## src/rtl/dac_spi_pkg.sv

```systemverilog
// dac_spi_pkg: shared types and constants for the MCP4911-class DAC
// SPI transmitter (frame width, command nibbles, FSM state encoding).
package dac_spi_pkg;

    localparam int FRAME_W = 16;

    // Command nibble {write=0, BUF, GA, SHDN}
    localparam logic [3:0] CFG_GAIN1_ACTIVE = 4'b0011;
    localparam logic [3:0] CFG_SHDN         = 4'b0000;

    typedef enum logic [1:0] {
        IDLE  = 2'd0,
        SHIFT = 2'd1,
        LATCH = 2'd2
    } state_t;

endpackage

```

## src/rtl/dac_spi_tx_sck_phase_counter.sv

```systemverilog
// sck_phase_counter: counts CLK_DIV sysclk cycles per phase and emits a
// one-cycle o_phase_end tick on the last cycle of each phase.
// Ports: i_clk, i_rst_n (sync, active-low), i_clear (hold at zero),
//        o_phase_end (last cycle of the current phase).
module sck_phase_counter #(
    parameter int CLK_DIV = 25
) (
    input  logic i_clk,
    input  logic i_rst_n,
    input  logic i_clear,
    output logic o_phase_end
);

    localparam int CW = (CLK_DIV > 1) ? $clog2(CLK_DIV) : 1;
    localparam logic [CW-1:0] LAST = CW'(CLK_DIV - 1);

    logic [CW-1:0] r_cnt;

    always_ff @(posedge i_clk) begin
        if (!i_rst_n || i_clear || r_cnt == LAST) begin
            r_cnt <= '0;
        end else begin
            r_cnt <= r_cnt + CW'(1);
        end
    end

    assign o_phase_end = (r_cnt == LAST) && !i_clear;

endmodule

```

## src/rtl/dac_spi_tx.sv

```systemverilog
// dac_spi_tx: serialises a 10-bit DAC code into a 16-bit SPI write frame
// ({CFG, data, 2'b00}, MSB first) and then pulses the active-low DAC latch.
// Ports: sysclk, reset_n (sync, active-low), data_in[9:0], load (strobe);
//        dac_cs, dac_sck, dac_sdi, dac_ld, busy, overrun (all registered).
module dac_spi_tx
    import dac_spi_pkg::*;
#(
    parameter int         CLK_DIV = 25,
    parameter logic [3:0] CFG     = CFG_GAIN1_ACTIVE
) (
    input  logic       sysclk,
    input  logic       reset_n,
    input  logic [9:0] data_in,
    input  logic       load,
    output logic       dac_cs,
    output logic       dac_sck,
    output logic       dac_sdi,
    output logic       dac_ld,
    output logic       busy,
    output logic       overrun
);

    state_t               r_state;
    state_t               w_next;
    logic [FRAME_W-1:0]   r_frame;
    logic [3:0]           r_idx;
    logic                 r_load;
    logic [9:0]           r_data;
    logic                 r_cs;
    logic                 r_sck;
    logic                 r_ld;
    logic                 r_busy;
    logic                 r_ovr;

    logic                 w_phase_end;
    logic                 w_clear;
    logic                 w_accept;
    logic                 w_bit_end;
    logic                 w_cs_d;
    logic                 w_sck_d;
    logic                 w_ld_d;
    logic                 w_busy_d;
    logic                 w_ovr_d;

    sck_phase_counter #(
        .CLK_DIV     (CLK_DIV)
    ) u_phase (
        .i_clk       (sysclk),
        .i_rst_n     (reset_n),
        .i_clear     (w_clear),
        .o_phase_end (w_phase_end)
    );

    // Input strobe and code are registered once; the FSM acts on the
    // registered copy so that CS falls one edge after load is sampled.
    always_ff @(posedge sysclk) begin
        if (!reset_n) begin
            r_load <= 1'b0;
            r_data <= '0;
        end else begin
            r_load <= load;
            r_data <= data_in;
        end
    end

    assign w_clear   = (r_state == IDLE);
    assign w_accept  = (r_state == IDLE) && r_load;
    assign w_bit_end = (r_state == SHIFT) && w_phase_end && r_sck;

    // State register
    always_ff @(posedge sysclk) begin
        if (!reset_n) begin
            r_state <= IDLE;
        end else begin
            r_state <= w_next;
        end
    end

    // Next-state logic
    always_comb begin
        w_next = r_state;
        unique case (r_state)
            IDLE:    if (r_load) w_next = SHIFT;
            SHIFT:   if (w_bit_end && r_idx == 4'd0) w_next = LATCH;
            LATCH:   if (w_phase_end) w_next = IDLE;
            default: w_next = IDLE;
        endcase
    end

    // Output logic: next values of the registered pins
    always_comb begin
        w_cs_d   = (w_next != SHIFT);
        w_ld_d   = (w_next != LATCH);
        w_busy_d = (w_next != IDLE);
        w_sck_d  = 1'b0;
        if (r_state == SHIFT && w_next == SHIFT) begin
            w_sck_d = r_sck ^ w_phase_end;
        end
        w_ovr_d  = r_ovr | (r_load && r_state != IDLE);
    end

    always_ff @(posedge sysclk) begin
        if (!reset_n) begin
            r_cs   <= 1'b1;
            r_sck  <= 1'b0;
            r_ld   <= 1'b1;
            r_busy <= 1'b0;
            r_ovr  <= 1'b0;
        end else begin
            r_cs   <= w_cs_d;
            r_sck  <= w_sck_d;
            r_ld   <= w_ld_d;
            r_busy <= w_busy_d;
            r_ovr  <= w_ovr_d;
        end
    end

    // Shift register: the MSB drives SDI directly; shifting zeros in
    // leaves SDI low once the frame has been sent.
    always_ff @(posedge sysclk) begin
        if (!reset_n) begin
            r_frame <= '0;
            r_idx   <= 4'd0;
        end else if (w_accept) begin
            r_frame <= {CFG, r_data, 2'b00};
            r_idx   <= 4'd15;
        end else if (w_bit_end) begin
            r_frame <= {r_frame[FRAME_W-2:0], 1'b0};
            r_idx   <= r_idx - 4'd1;
        end
    end

    assign dac_cs  = r_cs;
    assign dac_sck = r_sck;
    assign dac_sdi = r_frame[FRAME_W-1];
    assign dac_ld  = r_ld;
    assign busy    = r_busy;
    assign overrun = r_ovr;

endmodule

```

## config.mk

```make
export PLATFORM = ihp-sg13g2
export DESIGN_NAME = dac_spi_tx
export DESIGN_NICKNAME = d
export VERILOG_FILES = /design/src/rtl/dac_spi_pkg.sv /design/src/rtl/dac_spi_tx_sck_phase_counter.sv /design/src/rtl/dac_spi_tx.sv
export SDC_FILE = /design/constraint.sdc
export NUM_CORES = 1
export LEC_CHECK = 0
export ABC_CLOCK_PERIOD_IN_PS = 820
export BUFFER_PORTS_ARGS = -buffer_cell sg13g2_buf_4
export CAP_MARGIN = 0
export CORE_MARGIN = 25
export CORE_UTILIZATION = 52
export DETAILED_ROUTE_END_ITERATION = 8
export PLACE_DENSITY_LB_ADDON = 0.1
export SLEW_MARGIN = 20
export SYNTH_ARGS = -nofsm -noshare
export SYNTH_HDL_FRONTEND = slang
export SYNTH_SLANG_ARGS = --single-unit
export TNS_END_PERCENT = 20
```

## constraint.sdc

```tcl
create_clock -name sysclk -period 0.82 [get_ports sysclk]
set_input_delay 0.164 -clock sysclk [delete_from_list [all_inputs] [get_ports sysclk]]
set_output_delay 0.164 -clock sysclk [all_outputs]
set_load 0.01 [all_outputs]
```

==> out/results.ini <==
[timing]
drv_fanout=0
tightestPinTransition_ps=143.7
rsz0062_at_grt=true
relSlewSlack_pct=94.27
finalSetupViolations=28
max_freq_ghz=1.059
finalHoldViolCount=0
setup-tns-final_ps=-2261
slew_viol_final=0
final.setup.worst_slack_ps=-124.0
finClkSkew_ps=5.379
fin_crit_sh_pct=115.1
min_period_ps=944.0

[final_layout]
fin_area_sq_um=4694
n_fill_cell=294
antenna_cells=0
layout.nets=290
drive_above_1_share_pct=33.69
syn2layout_area_growth_pct=34.81

[detailed_routing]
first_iter_violations=66
drc=0
ant_nets=0
vias_per_cell=5.106
dr.pass1.iters=4
avgRoutedWirePerCell_microns=19.69
wl_microns=5553
dr_total_vias=1440

[worst_setup_path]
r2r-start=r_state[0]
worstPathCellList=nor2b_2 > nand4_1 > buf_4 > buf_8 > nor3_2 > nor3_2
required_ps=920
critPathMostFrequentCell=nor3_2
startpoint_type=flop
r2r-end=r_frame[8]
cp_slowest_cell=dfrbpq_2
crit_start=r_state[0]
critPathMaxStageDelay_ps=210
path_depth=6
crit_path_end=r_frame[8]
endpoint_kind=flop
crit_fanout=5
criticalPathCategory=flop to flop
cp.buffers_inverters=2
arrival_ps=1050
critical-path-top-delay-family=simple AND/OR/NAND/NOR gates
reg2reg_depth=6
rrSetupSlack_ps=-120

[synth]
ys_top_cells_by_area=dfrbpq_1 (58%), nor3_1 (7.3%), nor3_2 (3.8%)
ys_seq_elements=41
syn_avg_cell_area_sq_um=19.34
yosys.area_share.simple_pct=26.63
synthXorXnorAreaFrac_pct=2.918
synth_compound_area_share_pct=5.472
synthMuxAreaShare_pct=0
synth_seq_area_share_pct=57.69
synthCells=180
synth_most_common_cell=dfrbpq_1
synth_cell_types=29
synth_area_sq_um=3482
synth_comb_area_leader=simple AND/OR/NAND/NOR gates
synthTopCellsByCount=dfrbpq_1 (41), nor3_1 (28), and2_1 (13)
yosysTopAreaCellShare_pct=57.69
ys.flop_type=dfrbpq_1
ys_warn_count=1
yosysTopAreaCell=dfrbpq_1

[placed_design]
dp_worst_setup_slack_ps=-127.1
dp_hpwl_microns=4305
dpl-instance-area_sq_um=4365
place_congestion=0.4828
port_buffers=18

[hold_path]
hold_class=primary input to flop
hold_start=load

[floorplan]
fp.dieH_microns=131.8
row_count=21
design.core.area_sq_um=6439
die-area_sq_um=17380
pin_count=19
die_x_microns=131.8
n_tap_cell=0
initial_core_util_pct=54.07

[clocking]
cts_root_buf=buf_4
cts_buffers=9
cts_buffer_depth=2
cts_tree=built
clkSinkCount=41
insertion_delay_ps=220
cts.reportedPaths.clkPinSlew_ps=40
htreeDepth=3

[job]
drv_cap=0

[global_routing]
grtUsageTotal_pct=4.793
metal2_usage_pct=12.62
grt_overflow=0
antenna_found_initial=0
grt_pass1_vias=1549
grt_max_degree=9
gr-usage-metal4_pct=0
grt_use_metal3_pct=7.178
top_usage_layer=Metal2
grt_pass1_wl_microns=9367

[status]
violations=setup timing
outcome=complete, but fails checks

[pwr]
leakagePower_nw=140.3
vdd_drop_max_uv=8791
powerDensity_nw_per_um2=850.1

[placed cells by master, fill, tap and decap left out, types with 2 or more instances in the layout]
master	synthesis	routed
a21oi_1	9	9
and2_1	13	13
and3_1	2	2
buf_1	3	18
buf_2	1	8
buf_4	3	32
buf_8	4	8
dfrbpq_1	41	33
dfrbpq_2	0	8
inv_1	6	13
nand2_1	9	7
nand2_2	0	2
nand3_1	5	5
nand3b_1	2	2
nand4_1	3	3
nor2_1	8	7
nor2_2	1	2
nor2b_2	4	4
nor3_1	28	9
nor3_2	8	27
nor4_1	5	2
nor4_2	0	3
o21ai_1	9	9
or2_1	3	3
tiehi	1	41
xnor2_1	3	3
xor2_1	4	4
[report_power, final]
| part | internal (W) | switching (W) |
|---|---|---|
| clock network | 0.000428 | 0.000451 |
| logic | 0.000140 | 0.000139 |
| registers | 0.00279 | 0.0000372 |
[sequential cells by signal, summed over array words and instances, names as in the netlist]
| register | cells |
|---|---|
| dac_sck | 1 |
| u_phase.r_cnt | 5 |
| dac_cs | 1 |
| r_load | 1 |
| busy | 1 |
| dac_ld | 1 |
| overrun | 1 |
| r_idx | 4 |
| r_state | 2 |
| r_data | 10 |
| r_frame | 14 |
[per-layer routing]
layer / wire [microns] / share of wire (%)
Metal2: 3141 / 57
Metal3: 2375 / 43
Metal4: 27 / 0.49
Metal5: 10 / 0.18
[layout make-up]
class	count	area [sq um]	area share [%]
Sequential cell	41	2023	43.10
Inverter	6	32.66	0.6958
Multi-Input combinational cell	120	1401	29.84
Clock buffer	9	130.6	2.783
Timing Repair Buffer	58	771.1	16.43
Clock inverter	7	38.10	0.8118
Tie cell	41	297.6	6.339
[what timing repair did]
item                       in CTS  in global routing
setup endpoints to repair      29                 30
pin swaps                      10                  6
setup buffers                   1                  2
hold buffers                    0                  0
gates resized for setup        10                  9
cloned                          0                  0
[cell families (layout without fill, tap and decap cells)]
logic type,count (synthesis),in the layout
xor gates and xnor gates,7,7
and+or+nand+nor,93,93
AOI/OAI and AO/OA,20,20
buffers and inverters,18,80
DFF,41,41
other,1,41
[metrics by stage]
stage | hold slack, ps | total power, W | util [%] | cells
4_1_cts | 83.96 | 0.004013 | 71.29 | 280
3_5_place_dp | 280.1 | 0.003129 | 67.79 | 263
6_report | 92.29 | 0.003990 | 72.89 | 282
2_1_floorplan | 255.3 | 0.003021 | - | 220
5_1_grt | 69.34 | 0.004132 | 72.89 | 282
3_3_place_gp | 272.9 | 0.003118 | 67.79 | 263
[how the worst min path moves through the flow]
stage                       endpoint  slack, ps  depth (start not counted)
after floorplan            r_data[0]        260                          1
after global placement    r_frame[2]        270                          2
after detailed placement  r_frame[2]        280                          2
after CTS                  r_data[1]         80                          2
after global routing          r_load         70                          2
final                         r_load         90                          2
(Power assumes the default switching activity.)
